Note: the PDK is modified. The flow below ran on ASAP7 with modified .lib files, in which the cells' delays, pin capacitances and power were randomly rescaled. The results are therefore not those of the original ASAP7. The other PDK files (.lef, .gds, wire RC) are unchanged.

[config.mk]
export PLATFORM = asap7
export DESIGN_NAME = uart_rx
export DESIGN_NICKNAME = d
export VERILOG_FILES = /design/src/rtl/uart_rx.sv
export SDC_FILE = /design/constraint.sdc
export NUM_CORES = 1
export LEC_CHECK = 0
export BUFFER_PORTS_ARGS = -buffer_cell BUFx2_ASAP7_75t_R
export CAP_MARGIN = 20
export CORE_UTILIZATION = 46
export CORNER = TC
export DETAILED_ROUTE_END_ITERATION = 6
export PLACE_DENSITY = 0.72
export SYNTH_ARGS = -nofsm -noshare
export SYNTH_HDL_FRONTEND = slang
export SYNTH_SLANG_ARGS = --single-unit
export TC_NLDM_LIB_FILES = /design/modified/asap7sc7p5t_AO_RVT_TT_nldm_211120.lib /design/modified/asap7sc7p5t_INVBUF_RVT_TT_nldm_220122.lib /design/modified/asap7sc7p5t_OA_RVT_TT_nldm_211120.lib /design/modified/asap7sc7p5t_SIMPLE_RVT_TT_nldm_211120.lib /design/modified/asap7sc7p5t_SEQ_RVT_TT_nldm_220123.lib
export TNS_END_PERCENT = 50
[constraint.sdc]
# times in ps, capacitances in fF
create_clock -name i_CLK -period 460 [get_ports i_CLK]
set_clock_uncertainty 20 [all_clocks]
set_input_delay 0 -clock i_CLK [delete_from_list [all_inputs] [get_ports i_CLK]]
set_output_delay 0 -clock i_CLK [all_outputs]
set_load 2 [all_outputs]
[src/rtl/uart_rx.sv]
// UART receiver, 8N1, LSB first, mid-bit sampling with framing-error detect.
// Ports: i_CLK, i_RST (sync, active-high), i_SERIAL in; o_DV, o_BYTE, o_FERR, o_BUSY out.
module uart_rx #(
    parameter int CLKS_PER_BIT = 10416
) (
    input  logic       i_CLK,
    input  logic       i_RST,
    input  logic       i_SERIAL,
    output logic       o_DV,
    output logic [7:0] o_BYTE,
    output logic       o_FERR,
    output logic       o_BUSY
);

    localparam int HALF_BIT = CLKS_PER_BIT / 2;
    localparam logic [13:0] HALF_M1 = 14'(HALF_BIT - 1);
    localparam logic [13:0] BIT_M1  = 14'(CLKS_PER_BIT - 1);

    typedef enum logic [2:0] {
        s_IDLE  = 3'd0,
        s_START = 3'd1,
        s_DATA  = 3'd2,
        s_STOP  = 3'd3,
        s_BREAK = 3'd4
    } state_t;

    state_t      r_STATE;
    logic        r_RX_META;
    logic        r_RX;
    logic [13:0] r_CNT;
    logic [2:0]  r_IDX;
    logic [7:0]  r_SHIFT;

    always_ff @(posedge i_CLK) begin
        if (i_RST) begin
            r_STATE   <= s_IDLE;
            r_RX_META <= 1'b1;
            r_RX      <= 1'b1;
            r_CNT     <= '0;
            r_IDX     <= '0;
            r_SHIFT   <= '0;
            o_BYTE    <= '0;
            o_DV      <= 1'b0;
            o_FERR    <= 1'b0;
            o_BUSY    <= 1'b0;
        end else begin
            r_RX_META <= i_SERIAL;
            r_RX      <= r_RX_META;
            o_DV      <= 1'b0;
            o_FERR    <= 1'b0;

            case (r_STATE)
                s_IDLE: begin
                    r_CNT <= '0;
                    r_IDX <= '0;
                    if (!r_RX) begin
                        r_STATE <= s_START;
                        o_BUSY  <= 1'b1;
                    end else begin
                        o_BUSY  <= 1'b0;
                    end
                end

                // Re-check the line at the middle of the start bit so short
                // glitches never start a frame.
                s_START: begin
                    if (r_CNT == HALF_M1) begin
                        r_CNT <= '0;
                        if (!r_RX) begin
                            r_STATE <= s_DATA;
                        end else begin
                            r_STATE <= s_IDLE;
                            o_BUSY  <= 1'b0;
                        end
                    end else begin
                        r_CNT <= r_CNT + 14'd1;
                    end
                end

                s_DATA: begin
                    if (r_CNT == BIT_M1) begin
                        r_CNT          <= '0;
                        r_SHIFT[r_IDX] <= r_RX;
                        if (r_IDX == 3'd7) begin
                            r_IDX   <= '0;
                            r_STATE <= s_STOP;
                        end else begin
                            r_IDX   <= r_IDX + 3'd1;
                        end
                    end else begin
                        r_CNT <= r_CNT + 14'd1;
                    end
                end

                // Leaving at mid stop bit gives half a bit of slack for the
                // next start edge in back-to-back traffic.
                s_STOP: begin
                    if (r_CNT == BIT_M1) begin
                        r_CNT <= '0;
                        if (r_RX) begin
                            o_BYTE  <= r_SHIFT;
                            o_DV    <= 1'b1;
                            r_STATE <= s_IDLE;
                            o_BUSY  <= 1'b0;
                        end else begin
                            o_FERR  <= 1'b1;
                            r_STATE <= s_BREAK;
                        end
                    end else begin
                        r_CNT <= r_CNT + 14'd1;
                    end
                end

                // Wait out a held-low line so it cannot look like a new start.
                s_BREAK: begin
                    r_CNT <= '0;
                    r_IDX <= '0;
                    if (r_RX) begin
                        r_STATE <= s_IDLE;
                        o_BUSY  <= 1'b0;
                    end
                end

                default: begin
                    r_STATE <= s_IDLE;
                    r_CNT   <= '0;
                    r_IDX   <= '0;
                    o_BUSY  <= 1'b0;
                end
            endcase
        end
    end

endmodule

[asap7_excerpts/config.mk]
# Some lines of asap7/config.mk
# The design's config.mk overrides what is set with ?=.
export DONT_USE_CELLS          = *x1p*_ASAP7* *xp*_ASAP7*
export DONT_USE_CELLS          += SDF* ICG*
export MIN_ROUTING_LAYER       ?= M2
export MIN_CLK_ROUTING_LAYER   ?= M4
export MAX_ROUTING_LAYER       ?= M7
[asap7_excerpts/tech.lef]
# Some lines of asap7/lef/asap7_tech_1x_201209.lef
LAYER M1
  TYPE ROUTING ;
  DIRECTION VERTICAL ;
  PITCH 0.036 ;
  WIDTH 0.018 ;
END M1
LAYER M2
  TYPE ROUTING ;
  DIRECTION HORIZONTAL ;
  WIDTH 0.018 ;
  PITCH 0.045 0.036 ;
END M2
LAYER M3
  TYPE ROUTING ;
  DIRECTION VERTICAL ;
  PITCH 0.036 ;
  WIDTH 0.018 ;
END M3
LAYER M4
  TYPE ROUTING ;
  DIRECTION HORIZONTAL ;
  PITCH 0.048 ;
  WIDTH 0.024 ;
END M4
LAYER M5
  TYPE ROUTING ;
  DIRECTION VERTICAL ;
  PITCH 0.048 ;
  WIDTH 0.024 ;
END M5
LAYER M6
  TYPE ROUTING ;
  DIRECTION HORIZONTAL ;
  PITCH 0.064 ;
  WIDTH 0.032 ;
END M6
LAYER M7
  TYPE ROUTING ;
  DIRECTION VERTICAL ;
  PITCH 0.064 ;
  WIDTH 0.032 ;
  TYPE ROUTING ;
  DIRECTION VERTICAL ;
END M7
# Some lines of asap7/lef/asap7sc7p5t_28_R_1x_220121a.lef
SITE asap7sc7p5t
  CLASS CORE ;
  SIZE 0.054 BY 0.270 ;
END asap7sc7p5t
[asap7_excerpts/setRC.tcl]
# Some lines of asap7/setRC.tcl
# kohm/um and fF/um, for estimates until the routed wires are extracted.
set_layer_rc -layer M2 -resistance 4.62311E-02 -capacitance 1.84542E-01
set_layer_rc -layer M3 -resistance 3.63251E-02 -capacitance 1.53955E-01
set_layer_rc -layer M4 -resistance 2.03083E-02 -capacitance 1.89434E-01
set_layer_rc -layer M5 -resistance 1.93005E-02 -capacitance 1.71593E-01
set_layer_rc -layer M6 -resistance 1.18619E-02 -capacitance 1.76146E-01
set_layer_rc -layer M7 -resistance 1.25311E-02 -capacitance 1.47030E-01
set_wire_rc -signal -resistance 3.23151E-02 -capacitance 1.73323E-01
set_wire_rc -clock -resistance 5.13971E-02 -capacitance 1.44549E-01
[asap7_excerpts/modified/cells.lib]
/* modified .lib: these are not the original PDK's values */
/* An excerpt, not the whole library; the values are the modified ones that the flow read. Cells:
   for some kinds of gate, the type with the most instances after synthesis of run 1. It also covers
   part of the worst setup path after layout of run 1. Delay tables are given for some arcs of that
   path, cut to the rows and columns near its slews and loads. Of an arc's conditions, only those
   that set its delay on the path are kept. The other tables are samples, cut to their first index
   points. Units and nominal conditions, the same in each file, are given once. Everything else is
   left out. */
/* /design/modified/asap7sc7p5t_AO_RVT_TT_nldm_211120.lib (modified) */
library (asap7sc7p5t_AO_RVT_TT_nldm_211120) {
  delay_model : table_lookup;
  capacitive_load_unit (1,ff);
  leakage_power_unit : "1pW";
  time_unit : "1ps";
  voltage_unit : "1V";
  nom_voltage : 0.7;
  lu_table_template (delay_template_7x7_x1) {
    variable_1 : input_net_transition;
    variable_2 : total_output_net_capacitance;
  }
  cell (AO21x1_ASAP7_75t_R) {
    area : 0.08748;
    leakage_power () {
      value : 75.2265;
    }
    pin (Y) {
      direction : output;
      function : "(A1 * A2) + (B)";
      max_capacitance : 46.08;
      timing () {
        related_pin : "A1";
        timing_sense : positive_unate;
        timing_type : combinational;
        cell_rise (delay_template_7x7_x1) {
          index_1 ("5, 10");
          index_2 ("0.72, 1.44");
          values ( \
            "13.6311, 16.3065", \
            "14.5368, 17.211" \
          );
        }
      }
    }
    pin (A1) {
      direction : input;
      capacitance : 0.467061;
    }
    pin (A2) {
      direction : input;
      capacitance : 0.478817;
    }
    pin (B) {
      direction : input;
      capacitance : 0.479419;
    }
  }
}
/* /design/modified/asap7sc7p5t_INVBUF_RVT_TT_nldm_220122.lib (modified) */
library (asap7sc7p5t_INVBUF_RVT_TT_nldm_211120) {
  lu_table_template (delay_template_7x7_x1) {
    variable_1 : input_net_transition;
    variable_2 : total_output_net_capacitance;
  }
  cell (BUFx2_ASAP7_75t_R) {
    area : 0.0729;
    leakage_power () {
      value : 55.9347;
    }
    pin (Y) {
      direction : output;
      function : "A";
      max_capacitance : 92.16;
      timing () {
        related_pin : "A";
        timing_sense : positive_unate;
        timing_type : combinational;
        cell_rise (delay_template_7x7_x1) {
          index_1 ("5, 10");
          index_2 ("1.44, 2.88");
          values ( \
            "10.7976, 12.9117", \
            "11.9311, 14.0007" \
          );
        }
      }
    }
    pin (A) {
      direction : input;
      capacitance : 0.491537;
    }
  }
  cell (INVx1_ASAP7_75t_R) {
    area : 0.04374;
    leakage_power () {
      value : 30.6953;
    }
    pin (Y) {
      direction : output;
      function : "!A";
      max_capacitance : 46.08;
      timing () {
        related_pin : "A";
        timing_sense : negative_unate;
        timing_type : combinational;
        cell_rise (delay_template_7x7_x1) {
          index_1 ("5, 10, 20");
          index_2 ("0.72, 1.44");
          values ( \
            "5.04222, 7.18411", \
            "6.35053, 8.47961", \
            "8.46304, 11.1461" \
          );
        }
      }
    }
    pin (A) {
      direction : input;
      capacitance : 0.471145;
    }
  }
}
/* /design/modified/asap7sc7p5t_OA_RVT_TT_nldm_211120.lib (modified) */
library (asap7sc7p5t_OA_RVT_TT_nldm_211120) {
  lu_table_template (delay_template_7x7_x1) {
    variable_1 : input_net_transition;
    variable_2 : total_output_net_capacitance;
  }
  cell (OA211x2_ASAP7_75t_R) {
    area : 0.11664;
    pin (Y) {
      direction : output;
      function : "(A1 * B * C) + (A2 * B * C)";
      max_capacitance : 92.16;
      timing () {
        related_pin : "B";
        timing_sense : positive_unate;
        timing_type : combinational;
        when : "(A1 * !A2 * C)";
        cell_rise (delay_template_7x7_x1) {
          index_1 ("5, 10, 20");
          index_2 ("1.44, 2.88, 5.76");
          values ( \
            "18.5484, 21.4094, 26.1832", \
            "19.4301, 22.2881, 27.0646", \
            "21.0805, 23.9371, 28.7088" \
          );
        }
      }
    }
    pin (A1) {
      direction : input;
      capacitance : 0.473449;
    }
    pin (A2) {
      direction : input;
      capacitance : 0.501401;
    }
    pin (B) {
      direction : input;
      capacitance : 0.381998;
    }
    pin (C) {
      direction : input;
      capacitance : 0.39232;
    }
  }
  cell (OAI21x1_ASAP7_75t_R) {
    area : 0.11664;
    leakage_power () {
      value : 61.6374;
    }
    pin (Y) {
      direction : output;
      function : "(!A1 * !A2) + (!B)";
      max_capacitance : 46.08;
    }
    pin (A1) {
      direction : input;
      capacitance : 1.07903;
    }
    pin (A2) {
      direction : input;
      capacitance : 0.923922;
    }
    pin (B) {
      direction : input;
      capacitance : 1.21317;
    }
  }
}
/* /design/modified/asap7sc7p5t_SIMPLE_RVT_TT_nldm_211120.lib (modified) */
library (asap7sc7p5t_SIMPLE_RVT_TT_nldm_211120) {
  lu_table_template (delay_template_7x7_x1) {
    variable_1 : input_net_transition;
    variable_2 : total_output_net_capacitance;
  }
  power_lut_template (power_template_7x7_x1) {
    variable_1 : input_transition_time;
    variable_2 : total_output_net_capacitance;
  }
  cell (AND3x1_ASAP7_75t_R) {
    area : 0.08748;
    leakage_power () {
      value : 39.2964;
    }
    pin (Y) {
      direction : output;
      function : "(A * B * C)";
      max_capacitance : 46.08;
      timing () {
        related_pin : "A";
        timing_sense : positive_unate;
        timing_type : combinational;
        cell_rise (delay_template_7x7_x1) {
          index_1 ("5, 10");
          index_2 ("0.72, 1.44, 2.88");
          values ( \
            "12.9229, 15.1545, 18.971", \
            "13.6874, 15.9469, 19.7196" \
          );
        }
      }
      internal_power () {
        related_pin : "C";
        rise_power (power_template_7x7_x1) {
          index_1 ("5, 10");
          index_2 ("0.72, 1.44, 2.88");
          values ( \
            "0.180762, 0.188647, 0.197122", \
            "0.174817, 0.182341, 0.190867" \
          );
        }
      }
    }
    pin (A) {
      direction : input;
      capacitance : 0.448214;
    }
    pin (B) {
      direction : input;
      capacitance : 0.420291;
    }
    pin (C) {
      direction : input;
      capacitance : 0.41974;
    }
  }
  cell (NAND2x1_ASAP7_75t_R) {
    area : 0.08748;
    leakage_power () {
      value : 69.339;
    }
    pin (Y) {
      direction : output;
      function : "(!A) + (!B)";
      max_capacitance : 46.08;
      timing () {
        related_pin : "B";
        timing_sense : negative_unate;
        timing_type : combinational;
        cell_rise (delay_template_7x7_x1) {
          index_1 ("20, 40, 80");
          index_2 ("0.72, 1.44, 2.88");
          values ( \
            "9.58205, 12.0815, 16.3091", \
            "12.7986, 16.2089, 21.5181", \
            "17.3899, 22.1015, 29.2939" \
          );
        }
      }
      internal_power () {
        related_pin : "B";
        rise_power (power_template_7x7_x1) {
          index_1 ("5, 10, 20");
          index_2 ("0.72, 1.44, 2.88");
          values ( \
            "0.269514, 0.280235, 0.288918", \
            "0.258911, 0.267311, 0.277027", \
            "0.248422, 0.254813, 0.264495" \
          );
        }
      }
    }
    pin (A) {
      direction : input;
      capacitance : 0.970379;
    }
    pin (B) {
      direction : input;
      capacitance : 0.970524;
    }
  }
  cell (NOR2x1_ASAP7_75t_R) {
    area : 0.08748;
    leakage_power () {
      value : 59.9058;
    }
    pin (Y) {
      direction : output;
      function : "(!A * !B)";
      max_capacitance : 46.08;
      timing () {
        related_pin : "A";
        timing_sense : negative_unate;
        timing_type : combinational;
        cell_rise (delay_template_7x7_x1) {
          index_1 ("5, 10");
          index_2 ("0.72, 1.44");
          values ( \
            "7.12204, 9.27502", \
            "8.27587, 10.4459" \
          );
        }
      }
    }
    pin (A) {
      direction : input;
      capacitance : 0.761034;
    }
    pin (B) {
      direction : input;
      capacitance : 0.773057;
    }
  }
  cell (OR3x1_ASAP7_75t_R) {
    area : 0.08748;
    leakage_power () {
      value : 54.3326;
    }
    pin (Y) {
      direction : output;
      function : "(A) + (B) + (C)";
      max_capacitance : 46.08;
    }
    pin (A) {
      direction : input;
      capacitance : 0.67432;
    }
    pin (B) {
      direction : input;
      capacitance : 0.630491;
    }
    pin (C) {
      direction : input;
      capacitance : 0.630817;
    }
  }
  cell (OR4x1_ASAP7_75t_R) {
    area : 0.10206;
    pin (Y) {
      direction : output;
      function : "(A) + (B) + (C) + (D)";
      max_capacitance : 46.08;
      timing () {
        related_pin : "B";
        timing_sense : positive_unate;
        timing_type : combinational;
        cell_fall (delay_template_7x7_x1) {
          index_1 ("20, 40");
          index_2 ("11.52, 23.04, 46.08");
          values ( \
            "53.6874, 79.3492, 130.152", \
            "56.8229, 82.467, 133.289" \
          );
        }
      }
    }
    pin (A) {
      direction : input;
      capacitance : 0.679639;
    }
    pin (B) {
      direction : input;
      capacitance : 0.629115;
    }
    pin (C) {
      direction : input;
      capacitance : 0.624466;
    }
    pin (D) {
      direction : input;
      capacitance : 0.646644;
    }
  }
  cell (OR5x1_ASAP7_75t_R) {
    area : 0.11664;
    pin (Y) {
      direction : output;
      function : "(A) + (B) + (C) + (D) + (E)";
      max_capacitance : 46.08;
      timing () {
        related_pin : "E";
        timing_sense : positive_unate;
        timing_type : combinational;
        cell_fall (delay_template_7x7_x1) {
          index_1 ("20, 40");
          index_2 ("1.44, 2.88, 5.76");
          values ( \
            "35.9998, 40.9501, 49.0145", \
            "38.2059, 43.1493, 51.2126" \
          );
        }
      }
    }
    pin (A) {
      direction : input;
      capacitance : 0.588994;
    }
    pin (B) {
      direction : input;
      capacitance : 0.53542;
    }
    pin (C) {
      direction : input;
      capacitance : 0.533527;
    }
    pin (D) {
      direction : input;
      capacitance : 0.534245;
    }
    pin (E) {
      direction : input;
      capacitance : 0.576776;
    }
  }
  cell (XOR2x2_ASAP7_75t_R) {
    area : 0.16038;
    leakage_power () {
      value : 165.114;
    }
    pin (Y) {
      direction : output;
      function : "(A * !B) + (!A * B)";
      max_capacitance : 92.16;
      timing () {
        related_pin : "A";
        timing_sense : positive_unate;
        timing_type : combinational;
        when : "!B";
        cell_rise (delay_template_7x7_x1) {
          index_1 ("5, 10");
          index_2 ("1.44, 2.88, 5.76");
          values ( \
            "12.7665, 14.9317, 18.6424", \
            "13.4351, 15.5987, 19.3094" \
          );
        }
      }
    }
    pin (A) {
      direction : input;
      capacitance : 0.985296;
    }
    pin (B) {
      direction : input;
      capacitance : 1.04007;
    }
  }
}
/* /design/modified/asap7sc7p5t_SEQ_RVT_TT_nldm_220123.lib (modified) */
library (asap7sc7p5t_SEQ_RVT_TT_nldm_220123) {
  lu_table_template (delay_template_7x7) {
    variable_1 : input_net_transition;
    variable_2 : total_output_net_capacitance;
  }
  power_lut_template (passive_power_template_7x1) {
    variable_1 : input_transition_time;
  }
  cell (DFFHQNx1_ASAP7_75t_R) {
    area : 0.2916;
    leakage_power () {
      value : 144.734;
    }
    pin (QN) {
      direction : output;
      function : "IQN";
      max_capacitance : 46.08;
      timing () {
        related_pin : "CLK";
        timing_sense : non_unate;
        timing_type : rising_edge;
        cell_fall (delay_template_7x7) {
          index_1 ("20, 40");
          index_2 ("1.44, 2.88, 5.76");
          values ( \
            "37.2784, 42.8494, 51.1773", \
            "41.0502, 46.62, 54.9494" \
          );
        }
      }
    }
    pin (CLK) {
      direction : input;
      capacitance : 0.436757;
      internal_power () {
        when : "(!D * !QN)";
        fall_power (passive_power_template_7x1) {
          index_1 ("5, 10");
          values ( \
            "0.757465, 0.752935" \
          );
        }
      }
    }
    pin (D) {
      direction : input;
      capacitance : 0.514116;
    }
    ff (IQN,IQNN) {
      clocked_on : "CLK";
      next_state : "!D";
    }
  }
}
(results with the modified .lib)
Yosys cells after proc, flatten, opt, wreduce, memory -nomap -nowiden
Index checks and enable logic that the tools add are counted.
{"block": "totals", "output_inout_bits": 11, "in_bits": 3, "wordCells": 65, "register_bits": 41}
{"block": "classes", "reduce_logical": 10, "n_eq_ne": 13, "addsub": 2, "n_bitwise": 4, "mux": 24, "magnitude_cmp": 2}
{"op": "14-bit two-way mux", "n": 2}
{"op": "14-bit case mux with 2 select lines", "n": 1}
{"op": "3-bit two-way mux", "n": 9}
{"op": "3-bit case mux with 5 select lines", "n": 1}
{"op": "14-bit by 1-bit adder with 14-bit output (second input constant)", "n": 1}
{"op": "14-bit by 13-bit == test with 1-bit output (second input constant)", "n": 1}
{"op": "14-bit == test (second input constant)", "n": 1}
{"op": "2-bit != test (second input constant)", "n": 6}
{"op": "8-bit bitwise mux", "n": 1}
{"op": "3-bit by 2-bit == test with 1-bit output (second input constant)", "n": 2}
{"op": "3-bit == test (second input constant)", "n": 2}
{"op": "1-bit two-way mux", "n": 6}
{"op": "3-bit case mux with 2 select lines", "n": 1}
{"op": "3-bit AND reduction", "n": 2}
{"op": "6-bit AND reduction", "n": 1}
{"op": "1-bit case mux with 5 select lines", "n": 1}
{"op": "3-bit by 4-bit less-than comparator with 1-bit output (second input constant)", "n": 1}
{"op": "1-bit inverter", "n": 4}
{"op": "2-bit AND reduction", "n": 2}
{"op": "2-bit OR reduction", "n": 2}
{"op": "3-bit by 1-bit adder with 3-bit output (second input constant)", "n": 1}
{"op": "1-bit demux with 3-bit select", "n": 1}
{"op": "3-bit by 1-bit == test with 1-bit output (second input constant)", "n": 1}
{"op": "3-bit by 1-bit >= comparator with 1-bit output (second input constant)", "n": 1}
{"op": "other kinds (4)", "n": 4}

Logic depth before layout (Yosys ltp)
Gate-level depths: netlist of run 1.
{"block": "logic_depth", "depth_word": 5, "mapped_depth": 7, "ltp_nobuf": 6}

Worst setup path before layout of run 1
Ideal clock, no wire load.
{"block": "synth_timing", "path_kind": "reg2reg", "start": "register r_CNT[5]", "end": "register o_BUSY", "path_buffers": 1, "setup_slack_ps": 220.3, "required_ps": 437.0, "t_arrival_ps": 216.7, "path_stages_with_launch": 8, "setup_ps": 3.0, "period_less_slack_ps": 239.7, "cell_sequence": "DFFHQNx1 > OR5x1 > OR5x1 > OR2x2 > AO21x2 > OR2x2 > AO33x2 > BUFx3"}
{"block": "synth_via", "elab_chain_cells": 3, "elab_cells_between_ends": 5, "cone_classes": "eq/ne: 4; reduce/logical: 1"}
{"element": "start: declaration", "line": "30", "text": "logic [13:0] r_CNT;"}
{"element": "start signal: assignment", "line": "76", "text": "r_CNT <= r_CNT + 14'd1;"}
{"element": "start signal: assignment", "line": "91", "text": "r_CNT <= r_CNT + 14'd1;"}
{"element": "start signal: assignment", "line": "110", "text": "r_CNT <= r_CNT + 14'd1;"}
{"element": "14-bit == test / 14-bit by 13-bit == test with 1-bit output (equally long branches)", "line": "98, 67"}
{"element": "2-bit != test (no source line)"}
{"element": "3-bit AND reduction (no source line) (*)"}
{"element": "end signal: assignment", "line": "104", "text": "o_BUSY <= 1'b0;"}
{"element": "end signal: assignment", "line": "120", "text": "o_BUSY <= 1'b0;"}
{"element": "end signal: assignment", "line": "128", "text": "o_BUSY <= 1'b0;"}
{"element": "end: declaration", "line": "12", "text": "output logic o_BUSY"}
Mark *: on every way between the ends. The rest lies on a longest branch, timed or not.
A chain may end at the register's enable or synchronous reset.

Worst setup path in the final report of run 1
{"block": "layout_timing", "start": "register r_CNT[5]", "end": "register o_BYTE[4]"}
{"block": "layout_via", "elab_chain_cells": 2}
{"element": "14-bit == test", "line": "98", "text": "if (r_CNT == BIT_M1) begin"}
{"element": "3-bit AND reduction (no source line)"}
{"element": "end signal: assignment", "line": "101", "text": "o_BYTE <= r_SHIFT;"}
{"element": "end: declaration", "line": "10", "text": "output logic [7:0] o_BYTE,"}
Every way passes these cells.

Cells and area after synthesis of run 1, for the excerpt's cell types
{"cell": "DFFHQNx1", "n": 41, "area_um2": 11.956}
{"cell": "INVx1", "n": 33, "area_um2": 1.443}
{"cell": "NAND2x1", "n": 24, "area_um2": 2.100}
{"cell": "AND3x1", "n": 22, "area_um2": 1.925}
{"cell": "OR3x1", "n": 18, "area_um2": 1.575}
{"cell": "OAI21x1", "n": 12, "area_um2": 1.400}
{"cell": "OA211x2", "n": 11, "area_um2": 1.283}
{"cell": "BUFx2", "n": 9, "area_um2": 0.656}
{"cell": "OR4x1", "n": 7, "area_um2": 0.714}
{"cell": "AO21x1", "n": 6, "area_um2": 0.525}
{"cell": "NOR2x1", "n": 6, "area_um2": 0.525}
{"cell": "XOR2x2", "n": 3, "area_um2": 0.481}
{"cell": "OR5x1", "n": 3, "area_um2": 0.350}
{"cell": "other types (9)", "n": 36, "area_um2": 3.485}
{"cell": "all cells", "n": 231, "area_um2": 28.416}

Worst setup path after layout of run 1, arc by arc
With extracted wires. A load is pins plus wire; the timer also models wire resistance, so a delay can differ from the table's value at that load.
{"block": "layout_launch", "path_kind": "reg2reg", "launch_clk_at_ps": 32.0}
{"cell": "DFFHQNx1", "pins": "CLK to QN", "edges": "rise to fall", "wire_delay_in_ps": 0.0, "input_transition_ps": 22.6, "load_cap_fF": 2.97, "cell_delay_ps": 43.5, "t_out_ps": 75.5}
{"cell": "OR5x1", "pins": "E to Y", "edges": "fall to fall", "wire_delay_in_ps": 0.2, "input_transition_ps": 24.1, "load_cap_fF": 2.77, "cell_delay_ps": 40.9, "t_out_ps": 116.6}
{"cell": "OR5x1", "pins": "E to Y", "edges": "fall to fall", "wire_delay_in_ps": 0.3, "input_transition_ps": 21.4, "load_cap_fF": 3.52, "cell_delay_ps": 42.8, "t_out_ps": 159.6}
{"cell": "OR4x1", "pins": "B to Y", "edges": "fall to fall", "wire_delay_in_ps": 0.3, "input_transition_ps": 25.3, "load_cap_fF": 13.36, "cell_delay_ps": 57.0, "t_out_ps": 216.9}
{"cell": "NAND2x1", "pins": "B to Y", "edges": "fall to rise", "wire_delay_in_ps": 3.5, "input_transition_ps": 71.8, "load_cap_fF": 0.47, "cell_delay_ps": 14.9, "t_out_ps": 235.3}
{"cell": "OA211x2", "pins": "B to Y", "edges": "rise to rise", "wire_delay_in_ps": 0.0, "input_transition_ps": 15.7, "load_cap_fF": 0.58, "cell_delay_ps": 18.7, "t_out_ps": 254.0}
{"block": "layout_capture", "t_arrival_ps": 254.0, "required_ps": 464.3, "setup_slack_ps": 210.3}

(results with the modified .lib)
==> impl_summary.md, run 1 <==
Status
The flow ran to the end, and the final reports show no timing, DRC or antenna violations.

GRT
Global routing used 5.540% of the available tracks across all layers. Entering global routing, the biggest net connects 26 pins. The number of global-route vias before repair is 1696.

The total congestion overflow is 0. The global-route wire length before repair is 725 um.

Finish
The final non-filler cell area is 31.43 sq um. The commonest non-fill, non-tap cell in the layout is DFFHQNx1. The area growth from synthesis to layout is 10.62%. The post-route core utilization is 53.10%.

Excluding fillers, the count of instances in the completed layout stands at 307. The final layout contains 253 nets. The top cell types in the final layout, fill and taps aside, are DFFHQNx1 (41), INVx1 (34), BUFx2 (29). The total inserted antenna cells is 0. Of the cells placed in the final design, the portion with a size suffix greater than 1 is 29.48%.

Clocking
The H-tree generated during clock tree synthesis spans 2 levels. Counting along the longest clock path gives a buffer depth of 2. The clock tree from TritonCTS is done. The clock-pin transition on the worst setup and hold timing paths is 24 ps. The clock net in this run drives a total of 41 sinks. The number of clock buffers inserted by TritonCTS is 5. The tree is rooted in a BUFx2.

The clock latency at the later pin of the worst-skew pair is 33 ps. Post-CTS timing repair inserted 0 buffers for setup.

Floorplan
Row generation in the floorplan step produced 28 rows. The number of I/O pins is 14. The die covers 97.20 sq um. The overall die height is 9.859 um. From left edge to right edge, the die measures 9.859 um. The floorplan step defined a core boundary enclosing 59.19 sq um. The initial core utilization is 48.00%.

Timing
The final setup violation count is 0. Timing would allow up to 4.004 GHz. Headroom to the max-slew limit came out at 67.48%.

The total negative setup slack is 0 ps. The count of pins over their slew limit is 0. The final count of hold timing violations is 0. The final worst slack is 210.3 ps. The final critical delay including setup and external delays is 249.7 ps. The period utilization is 54.29%. Setup repair after global routing left no endpoint under its margin. The slew of the pin with the lowest slew margin is 104.1 ps. On the final layout, the worst hold slack is 5.620 ps.

Setup path
The critical path's most frequent cell is OR5x1. The critical path goes through OR5x1 -> OR5x1 -> OR4x1 -> NAND2x1 -> OA211x2. The maximum fanout encountered on the critical timing path is 16.

STA puts the critical path data required time at 464 ps. The largest incremental delay on the critical path is 57 ps. The worst setup path is launched from a flip-flop. The kind of cell adding the most delay to the critical path is simple AND/OR/NAND/NOR gates.

The sum of buffers and inverters on the critical path is 0. The endpoint class of the critical path is a flip-flop. Data on the critical path arrives at its endpoint at 254 ps. The slowest stage of the critical path belongs to the cell OR4x1. The type of the worst setup path is reg2reg.

Yosys
The synthesized-area fraction occupied by ao, oa, aoi and oai cells is 14.11%. The total of warnings raised by yosys is 1. Summing every instance area after synthesis gives 28.42 sq um. The top-area cell type share of the netlist area is 42.07%. Synthesis produced 231 cells. The share of synthesized registers carrying an async set or reset is 0%. The synthesized-area fraction occupied by xor and xnor cells is 2.258%. The proportion of synthesized chip area in sequential cells is 42.07%. The commonest register cell after synthesis is DFFHQNx1. The combinational family with the most area after synthesis is simple AND/OR/NAND/NOR gates. The post-synthesis area per instance is 0.1230 sq um. Yosys attributes the largest share of cell area to DFFHQNx1 (42%), NAND2x1 (7.4%), AND3x1 (6.8%), OR3x1 (5.5%), INVx1 (5.1%). The number of synthesized register bits is 41. The number of nets produced by synthesis is 234. After Yosys synthesis, full adders, half adders and majority gates account for 0% of the synthesized area. The largest total area in the synthesized netlist belongs to DFFHQNx1.

The post-synthesis cell type count is 22. After Yosys synthesis, and, or, nand and nor cells account for 33.25% of the synthesized area.

Job
Max-cap violations in this run came to 0.

Detailed routing
After detailed routing, the total wire length is 410 um. The final routed DRC violation total is 0. The final antenna-violating net count is 0. The total via count in the routed design is 1891. Using the TritonRoute via totals, the vias-per-cell ratio works out to 6.160. The pre-antenna-repair detailed-routing pass consisted of 2 iterations.

The iteration-0 DRC count of the detailed router is 36. The average detailed-routed wire length per instance is 1.336 um.

Placement
After legalization and detailed placement, the total HPWL measured 297.5 um. The worst slack at placement is 211.7 ps. The count of input and output buffers is 13. At the end of routability-driven placement, the weighted congestion stood at 0.5203. The post-placement cell count is 288.

The instance area at placement is 30.08 sq um.

Pwr
The leakage component of the power is 16.49 nW. The power consumption is 0.2042 mW. The areal power density over the cells is 6495 nW/um^2. The worst IR drop on VDD is 1.913 mV.

Hold path
The path class of the tightest hold or removal check is in2reg.
## flip-flops by register name, indices dropped and copies added, names as in the netlist
register and cells:
o_FERR 1, o_BUSY 1, r_RX_META 1, r_RX 1, o_BYTE 8, r_CNT 14
r_SHIFT 8, r_IDX 3, r_STATE 3, o_DV 1
## cells in the mapped netlist (6+ instances only)
| cell | number |
|---|---|
| AND2x2 | 9 |
| AND3x1 | 22 |
| AO21x1 | 6 |
| BUFx2 | 9 |
| DFFHQNx1 | 41 |
| INVx1 | 33 |
| NAND2x1 | 24 |
| NOR2x1 | 6 |
| OA211x2 | 11 |
| OAI21x1 | 12 |
| OR2x2 | 15 |
| OR3x1 | 18 |
| OR4x1 | 7 |
## worst reg2reg max path, stage by stage, from the launching register on
cell	delay, ps
DFFHQNx1	44
OR5x1	41
OR5x1	43
OR4x1	57
NAND2x1	18
OA211x2	19
## layer usage
layer | vias to the layer above | routed length, um | GRT usage (%) | part of all wire (%)
M4 | 14 | 33 | 2.164 | 8.0
M5 | 0 | 11 | 1.908 | 2.7
M3 | 82 | 195 | 10.74 | 48
M6 | 0 | 0 | 0 | 0
M7 | - | 0 | 0 | 0
M1 | 805 | - | - | -
M2 | 990 | 170 | 12.19 | 41
## path summary, 6_finish.rpt
path / cells after the start / slack, ps / startpoint / to
min reg2reg: 1 / 10 / r_RX_META / r_RX
max: 5 / 210 / r_CNT[5] / o_BYTE[4]
min: 7 / 6 / i_RST / r_STATE[1]
max reg2reg: 5 / 210 / r_CNT[5] / o_BYTE[4]
## layout make-up
class                      count  area, sq um
fill                         306        27.76
sequential                    41        11.96
clock buffer                   5       0.3645
inverter                      33        1.443
multi-input combinational    145        14.10
tap                           56        1.633
clock inverter                 3       0.1895
timing repair buffer          24        1.750
## cell families (layout without fill, tap and decap cells)
family / Yosys count / in the layout
xor+xnor: 4 / 4
simple gates: 105 / 105
flops: 41 / 41
compound gates: 36 / 36
buf+inv: 45 / 65
## report_power, final
group          total, mW  switching (mW)  internal (mW)  leakage [nW]
clock             0.0545          0.0323         0.0222         0.247
combinational    0.00989         0.00385        0.00602          10.6
sequential         0.140        0.000611          0.139          5.65
total              0.204          0.0367          0.167          16.5
## what timing repair did
action                                 4_1_cts  5_1_grt
gates resized for setup                      0        0
endpoints found under the hold margin       14        0
hold buffers                                11        0
(Power assumes the default switching activity.)
==> inputs of run 2 (changes only) <==
--- a/config.mk
+++ b/config.mk
@@ -10,7 +10,7 @@
 export CORE_UTILIZATION = 46
 export CORNER = TC
 export DETAILED_ROUTE_END_ITERATION = 6
-export PLACE_DENSITY = 0.72
+export PLACE_DENSITY = 0.75
 export SYNTH_ARGS = -nofsm -noshare
 export SYNTH_HDL_FRONTEND = slang
 export SYNTH_SLANG_ARGS = --single-unit
==> constraint.sdc (replaced) <==
# times in ps, capacitances in fF
create_clock -name i_CLK -period 205 [get_ports i_CLK]
set_clock_uncertainty 20 [all_clocks]
set_input_delay 0 -clock i_CLK [delete_from_list [all_inputs] [get_ports i_CLK]]
set_output_delay 0 -clock i_CLK [all_outputs]
set_load 2 [all_outputs]
(results with the modified .lib)
==> impl_summary.md, run 2 (synthesized netlist as in run 1, its figures left out) <==
Status
The flow ran to the end, but the final reports show violations. The final reports fail on setup timing.

GRT
The number of global-route vias before repair came to 1785. The global-route wire length before repair is 772 um. The total overflow left after global routing is 0.

The global-route total usage across every layer is 6.133%. The pin count of the biggest net entering global routing is 25.

Clocking
The clock-pin transition on the worst setup and hold timing paths is 24 ps. The clock drives 41 sinks. The clock root buffer is BUFx2. The clock tree from TritonCTS is done. Clock tree synthesis inserted a total of 5 buffers. The H-tree generated during clock tree synthesis spans 2 levels.

The clock latency at the later pin of the worst-skew pair is 33 ps. In this run the deepest clock path goes through 2 buffers.

Detailed routing
The iteration-0 DRC count of the detailed router is 73. The total wire length after detailed routing is 454 um. The total via count in the routed design is 2000.

The final routed DRC violation total is 0. Dividing the detail-routed wire length by the instance count gives 1.351 um. The first TritonRoute pass finished after 4 iterations.

The final antenna-violating net count is 0. Dividing the detail-routed via count by the number of cells gives 5.952.

Hold path
The min-delay analysis places its worst path in the category in2reg.

Finish
Excluding fillers, the count of instances in the completed layout stands at 336. The register with the most flip-flops in the layout has 14 of them. Compared with the post-synthesis result, the final layout area differs by 22.73%.

The most flop-heavy register is r_CNT. In the layout the commonest cells are DFFHQNx1 (41), INVx1 (33), BUFx2 (28), BUFx3 (28), NAND2x1 (23). The total inserted antenna cells is 0. The library cell used most frequently in the layout, excluding fill and tap cells, is DFFHQNx1.

The number of nets in the layout is 282. In the final layout, the share of cells above drive strength 1 is 37.86%. The largest registers in the layout are r_CNT x14, o_BYTE x8, r_SHIFT x8. Measured on the finished design, the core utilization comes to 58.92%.

Timing
The count of pins over their slew limit was 0. The relative slew slack is 87.33%. The final count of hold timing violations is 0.

The period utilization is 108.8%. The total negative setup slack is -397.4 ps. The maximum frequency from static timing analysis is 4.483 GHz. The final setup violation count is 33. The final critical delay including setup and external delays is 223.1 ps. Setup repair after global routing could not meet its margin everywhere. At the pin with the least slew margin, the transition time is 40.55 ps. In the post-route analysis, the smallest setup slack over all paths is -18.05 ps.

Floorplan
The overall die height is 9.859 um. The initial core utilization is 48.00%. The floorplan step defined a die boundary enclosing 97.20 sq um. After floorplanning, the core was divided into 28 placement rows. The number of I/O pins is 14. The total core area is 59.19 sq um.

The chip width is 9.859 um.

Setup path
By startpoint and endpoint, the worst setup path is classified as reg2reg. STA classifies the critical path endpoint as a flip-flop. Traced cell by cell, the critical path runs through OR5x1 -> OR5x1 -> OR2x2 -> AO21x2 -> OR2x2 -> AO33x2. The critical path required time is 215 ps. The worst path arrival time is 233 ps.

The master of the slowest instance on the critical path is OR5x1. The maximum fanout encountered on the critical timing path is 7. On the worst path, the slowest cell contributes a delay of 38 ps. Grouping stages by cell kind, the critical path spends the most delay in simple AND/OR/NAND/NOR gates. The sum of buffers and inverters on the critical path is 0. The category of the worst setup path launch point is a flip-flop.

Pwr
The leakage component of the power is 19.65 nW. The worst IR drop on VDD is 4.567 mV. The areal power density over the cells is 15860 nW/um^2.

Placement
The detailed placement HPWL is 323.2 um. The congestion estimate from routability-driven global placement came to 0.4896. The count of input and output buffers is 13. The number of placed instances, taps included, is 315. The worst slack at placement is -16.38 ps.

Job
The count of max-cap constraint violations is 0.
-- run 2: area by class of cell --
cell class	count	area, sq um
fillers	304	24.32
multi-input cells	146	14.57
flip-flops and latches	41	11.96
repair buffers	52	4.272
well taps	56	1.633
inverters	33	1.443
clock buffers	6	0.8019
clock inverters	2	0.2041
-- run 2: metal layers --
metal	part of all wire [%]	vias up	routed length (um)	global-route usage, %
M6	0	0	0	0
M4	9.7	8	44	2.039
M1	-	866	-	-
M2	43	1028	193	14.46
M5	2.0	0	9	2.168
M3	46	98	207	11.31
M7	0	-	0	0
-- run 2: worst paths after layout --
| check | slack [ps] | start | cells past startpoint | end |
|---|---|---|---|---|
| worst max-delay path | -18 | r_CNT[5] | 6 | o_BUSY |
| worst max register to register | -18 | r_CNT[5] | 6 | o_BUSY |
| worst min register to register | 9 | r_RX_META | 1 | r_RX |
| worst min-delay path | 7 | i_RST | 7 | o_FERR |
-- run 2: per-stage QoR --
step           total power, mW  instance area (sq um)  hold slack, ps
3_3_place_gp            0.3476                  32.79          -3.422
2_1_floorplan           0.3429                  29.09          -13.45
6_report                0.5532                  34.88           6.717
4_1_cts                 0.5557                  34.64           4.989
5_1_grt                 0.5640                  34.88           5.483
3_5_place_dp            0.3476                  32.79          -3.286
-- run 2: worst reg2reg max path, stage delays in order, from the launching register on --
cell      delay [ps]
DFFHQNx1          37
OR5x1             35
OR5x1             38
OR2x2             18
AO21x2            26
OR2x2             17
AO33x2            29
-- run 2: what timing repair did --
action | in CTS | in global routing
pin swaps | 11 | 9
setup buffers | 0 | 2
setup endpoints to repair | 33 | 37
gates resized for setup | 0 | 1
cloned | 1 | 0
hold endpoints to repair | 26 | 0
hold buffers | 10 | 0
-- run 2: power breakdown --
part / internal, mW / switching, mW
Combinational: 0.0165 / 0.0101
Clock: 0.136 / 0.0783
Sequential: 0.312 / 0.000820
==> inputs of run 3 (changes only) <==
--- a/config.mk
+++ b/config.mk
@@ -5,12 +5,14 @@
 export SDC_FILE = /design/constraint.sdc
 export NUM_CORES = 1
 export LEC_CHECK = 0
+export ABC_AREA = 1
 export BUFFER_PORTS_ARGS = -buffer_cell BUFx2_ASAP7_75t_R
 export CAP_MARGIN = 20
 export CORE_UTILIZATION = 46
 export CORNER = TC
 export DETAILED_ROUTE_END_ITERATION = 6
-export PLACE_DENSITY = 0.75
+export MAX_ROUTING_LAYER = M5
+export PLACE_DENSITY = 0.74
 export SYNTH_ARGS = -nofsm -noshare
 export SYNTH_HDL_FRONTEND = slang
 export SYNTH_SLANG_ARGS = --single-unit
(results with the modified .lib)
==> impl_summary.md, run 3 <==
Hold path
The beginning of the worst hold path is i_RST. The cell depth of the worst min-delay path is 6. The min-delay analysis places its worst path in the category in2reg. The worst hold path terminates at o_BUSY.

Setup path
The category of the worst setup path launch point is a flip-flop. For this run, the slowest stage of the critical path takes 50 ps. The length in cells of the worst reg-to-reg path is 8. The signal on the critical path passes through INVx4 -> NOR2x2 -> NAND2x1 -> AOI21x1 -> NOR2x2 -> AO21x2 -> BUFx3 -> NOR2x2. The critical path's most frequent cell is NOR2x2. The worst register-to-register path has a setup slack of 12 ps. In this run the critical register-to-register path is launched from r_STATE[2]. The maximum fanout encountered on the critical timing path is 9. The worst register-to-register path ends at r_CNT[9].

The master of the slowest instance on the critical path is DFFHQNx1. STA classifies the critical path endpoint as a flip-flop. The worst path arrival time is 198 ps. The critical path required time is 209 ps. The critical path is of the reg2reg type.

Yosys
The share of the Yosys chip area taken by registers is 34.10%. For this run, the number of Yosys warnings is 1. The synthesized design contains 41 register bits. Ranked by total cell area, the synthesized netlist is headed by DFFHQNx1 (34%), AOI21x1 (8.0%), NOR2x1 (6.5%), NOR2x2 (6.2%), OAI21x1 (5.7%). By count the netlist is led by INVx1 (45), DFFHQNx1 (41), NOR2x1 (26), AOI21x1 (24). Of all flip-flops after synthesis, the portion carrying an async set or reset was 0%. The post-synthesis cell type count is 28. The most instantiated library cell after synthesis is INVx1.

A synthesized cell averages 0.1266 sq um. The top cell type by area accounts for 34.10% of the synthesized area. The cell type contributing the most total cell area after synthesis is DFFHQNx1. The synthesized netlist occupies a cell area of 35.07 sq um. The number of nets produced by synthesis is 280. The synthesized instance count is 277.

For this run, the leading register cell type out of synthesis is DFFHQNx1.

Floorplan
The total core area is 75.12 sq um. Pin placement for this block handled 14 I/O pins. Measured along the x axis, the die boundary spans 10.73 um.

The row count is 32. The die outline area is 115.1 sq um. The overall die height is 10.73 um. The initial core utilization is 46.68%.

Clocking
TritonCTS built the clock tree. The number of gates resized after CTS is 0. The number of clock buffers inserted by TritonCTS is 5. The root buffer cell chosen for the clock tree is BUFx2.

The later pin in the worst-skew pair is clocked with a latency of 32 ps. Once the clock tree was built, the setup fixing pass inserted 0 buffers. The clock net sink count is 41. The maximum buffer depth of the clock tree is 2. Clock-pin slew was measured on the worst setup and hold paths at 23 ps. The H-tree depth is 2. The hold buffer count at cts is 9.

Pwr
The power consumption is 0.4666 mW. The fraction of power consumed by combinational cells is 6.3%. The analysis attributes to cell leakage a power of 20.43 nW. Net switching is 19.12% of the power.

The switching power is 0.08920 mW. Power spread over the standard cell area amounts to 11950 nW/um^2. Of the total power, the clock network draws 26.5%. VDD sags by at most 3.428 mV. The share of total power dissipated in sequential elements is 67.2%.

The cell-internal power is 0.3774 mW.

Detailed routing
The first detailed-routing pass ran for 2 iterations. The first routing iteration left 39 violations. After detailed routing, the wire length on M2 is 220 um. The total wire length after detailed routing is 511 um. Dividing the detail-routed via count by the number of cells gives 5.849.

The final antenna-violating net count is 0. Summed over all nets, wire length on M3 after detailed routing comes to 252 um. The average detailed-routed wire length per instance is 1.374 um.

In the routed design, unresolved DRC markers number 0. The total via count in the routed design is 2176. The routed length on M4 is 31 um.

Finish
The most flop-heavy register is r_CNT. The post-route non-filler standard cell count is 372. The commonest non-fill, non-tap cell in the layout is INVx1. The total inserted antenna cells is 0. The flip-flop count of the largest register after layout is 14. In the final design database the tool counted 310 nets. The library cells used most frequently in the layout, excluding fill and tap cells, are INVx1 (46), DFFHQNx1 (41), BUFx2 (27). The post-route core utilization is 51.98%. The share of final-layout standard cells stronger than drive strength 1 is 30.84%. Relative to the synthesized area, the layout overhead comes to 11.35%. The largest registers in the layout are r_CNT x14, o_BYTE x8, r_SHIFT x8.

Timing
The total negative setup slack is 0 ps. The smallest clock period supported by the final layout is computed as 193.5 ps. The relative slew slack is 81.48%. The final worst hold slack is 6.930 ps. The period utilization is 94.39%. The slew of the pin with the lowest slew margin is 59.26 ps. Setup violations remaining at the end of the flow were counted as 0. The maximum frequency from static timing analysis is 5.168 GHz. Setup repair after global routing left no endpoint under its margin. The final count of hold timing violations is 0. The count of pins over their slew limit was 0.

GRT
The number of global-route vias before repair is 2139. The first global-routing pass estimated 892 um of wire. The total overflow left after global routing is 0.

The pin count of the biggest net entering global routing is 25. The global-route total usage across every layer is 7.763%.

Job
The count of max-cap constraint violations is 0.

Placement
The detailed placement HPWL is 394.2 um. The last weighted congestion value of the routability-driven placer is 0.5896. Port buffering added 13 buffers. Including well taps, the total number of placed cells is 355.

Status
The flow ran to the end, and the final reports show no timing, DRC or antenna violations.
[run 3: changes by cell type in the layout (fill, tap and decap cells not counted), sizes merged, moves of 6 or more]
| cell | delta |
|---|---|
| XOR2 | +6 |
| NOR2 | +35 |
| AND3 | -6 |
| NAND3 | +12 |
| OR3 | -14 |
| AND4 | +8 |
| BUF | -22 |
| INV | +18 |
| AOI21 | +24 |
| OR4 | -7 |
| OR2 | -14 |
| OA21 | +6 |
| OA211 | -12 |
[run 3: metal layers]
layer	track usage [%]	share of wire (%)	vias up
M7	-	0	-
M6	-	0	0
M5	1.305	1.6	0
M4	1.937	6.1	11
M3	12.27	49	62
M2	13.43	43	1167
M1	-	-	936
[run 3: logic make-up after synthesis]
kind of cell | Yosys count | synth area share (%)
compound gates | 55 | 17.75
buf+inv | 58 | 9.106
xor+xnor | 12 | 5.489
flops | 41 | 34.10
simple gates | 111 | 33.56
[run 3: cell type report]
type | count | area [sq um]
multi-input cells | 178 | 19.92
fillers | 381 | 36.07
inverters | 50 | 2.304
flip-flops and latches | 41 | 11.96
clock buffers | 5 | 0.3645
clock inverters | 3 | 0.1895
well taps | 64 | 1.866
repair buffers | 31 | 2.449
[run 3: stage by stage]
| step | cell area, sq um | setup slack [ps] |
|---|---|---|
| finish | 39.05 | 11.51 |
| global route | 39.05 | 5.621 |
| CTS | 39.05 | 13.95 |
| detailed placement | 37.84 | 15.10 |
| global placement | 37.84 | 18.08 |
| floorplan | 35.06 | 20.33 |
[run 3: critical path: cells and delay by family, from the launching register on]
kind	cells	cell delay, ps
DFF	1	50
and+or+nand+nor	4	45
AOI/OAI and AO/OA	2	40
buffers and inverters	2	28
[run 3: worst max path at each step]
stage                          start        end  slack (ps)  cells past startpoint
after floorplan           r_STATE[2]  r_CNT[10]          20                      8
after global placement    r_STATE[2]   r_CNT[1]          18                      8
after detailed placement  r_STATE[2]   r_CNT[0]          15                      8
after CTS                 r_STATE[2]   r_CNT[0]          14                      8
after global routing      r_STATE[2]   r_CNT[0]           6                      8
final                     r_STATE[2]   r_CNT[9]          12                      8
[run 3: power by group through the flow]
stage / registers, mW / clock network, mW / logic, mW
floorplan: 0.326 / 0 / 0.0224
global placement: 0.326 / 0 / 0.0251
detailed placement: 0.326 / 0 / 0.0252
CTS: 0.314 / 0.125 / 0.0295
global route: 0.313 / 0.133 / 0.0309
finish: 0.313 / 0.124 / 0.0296
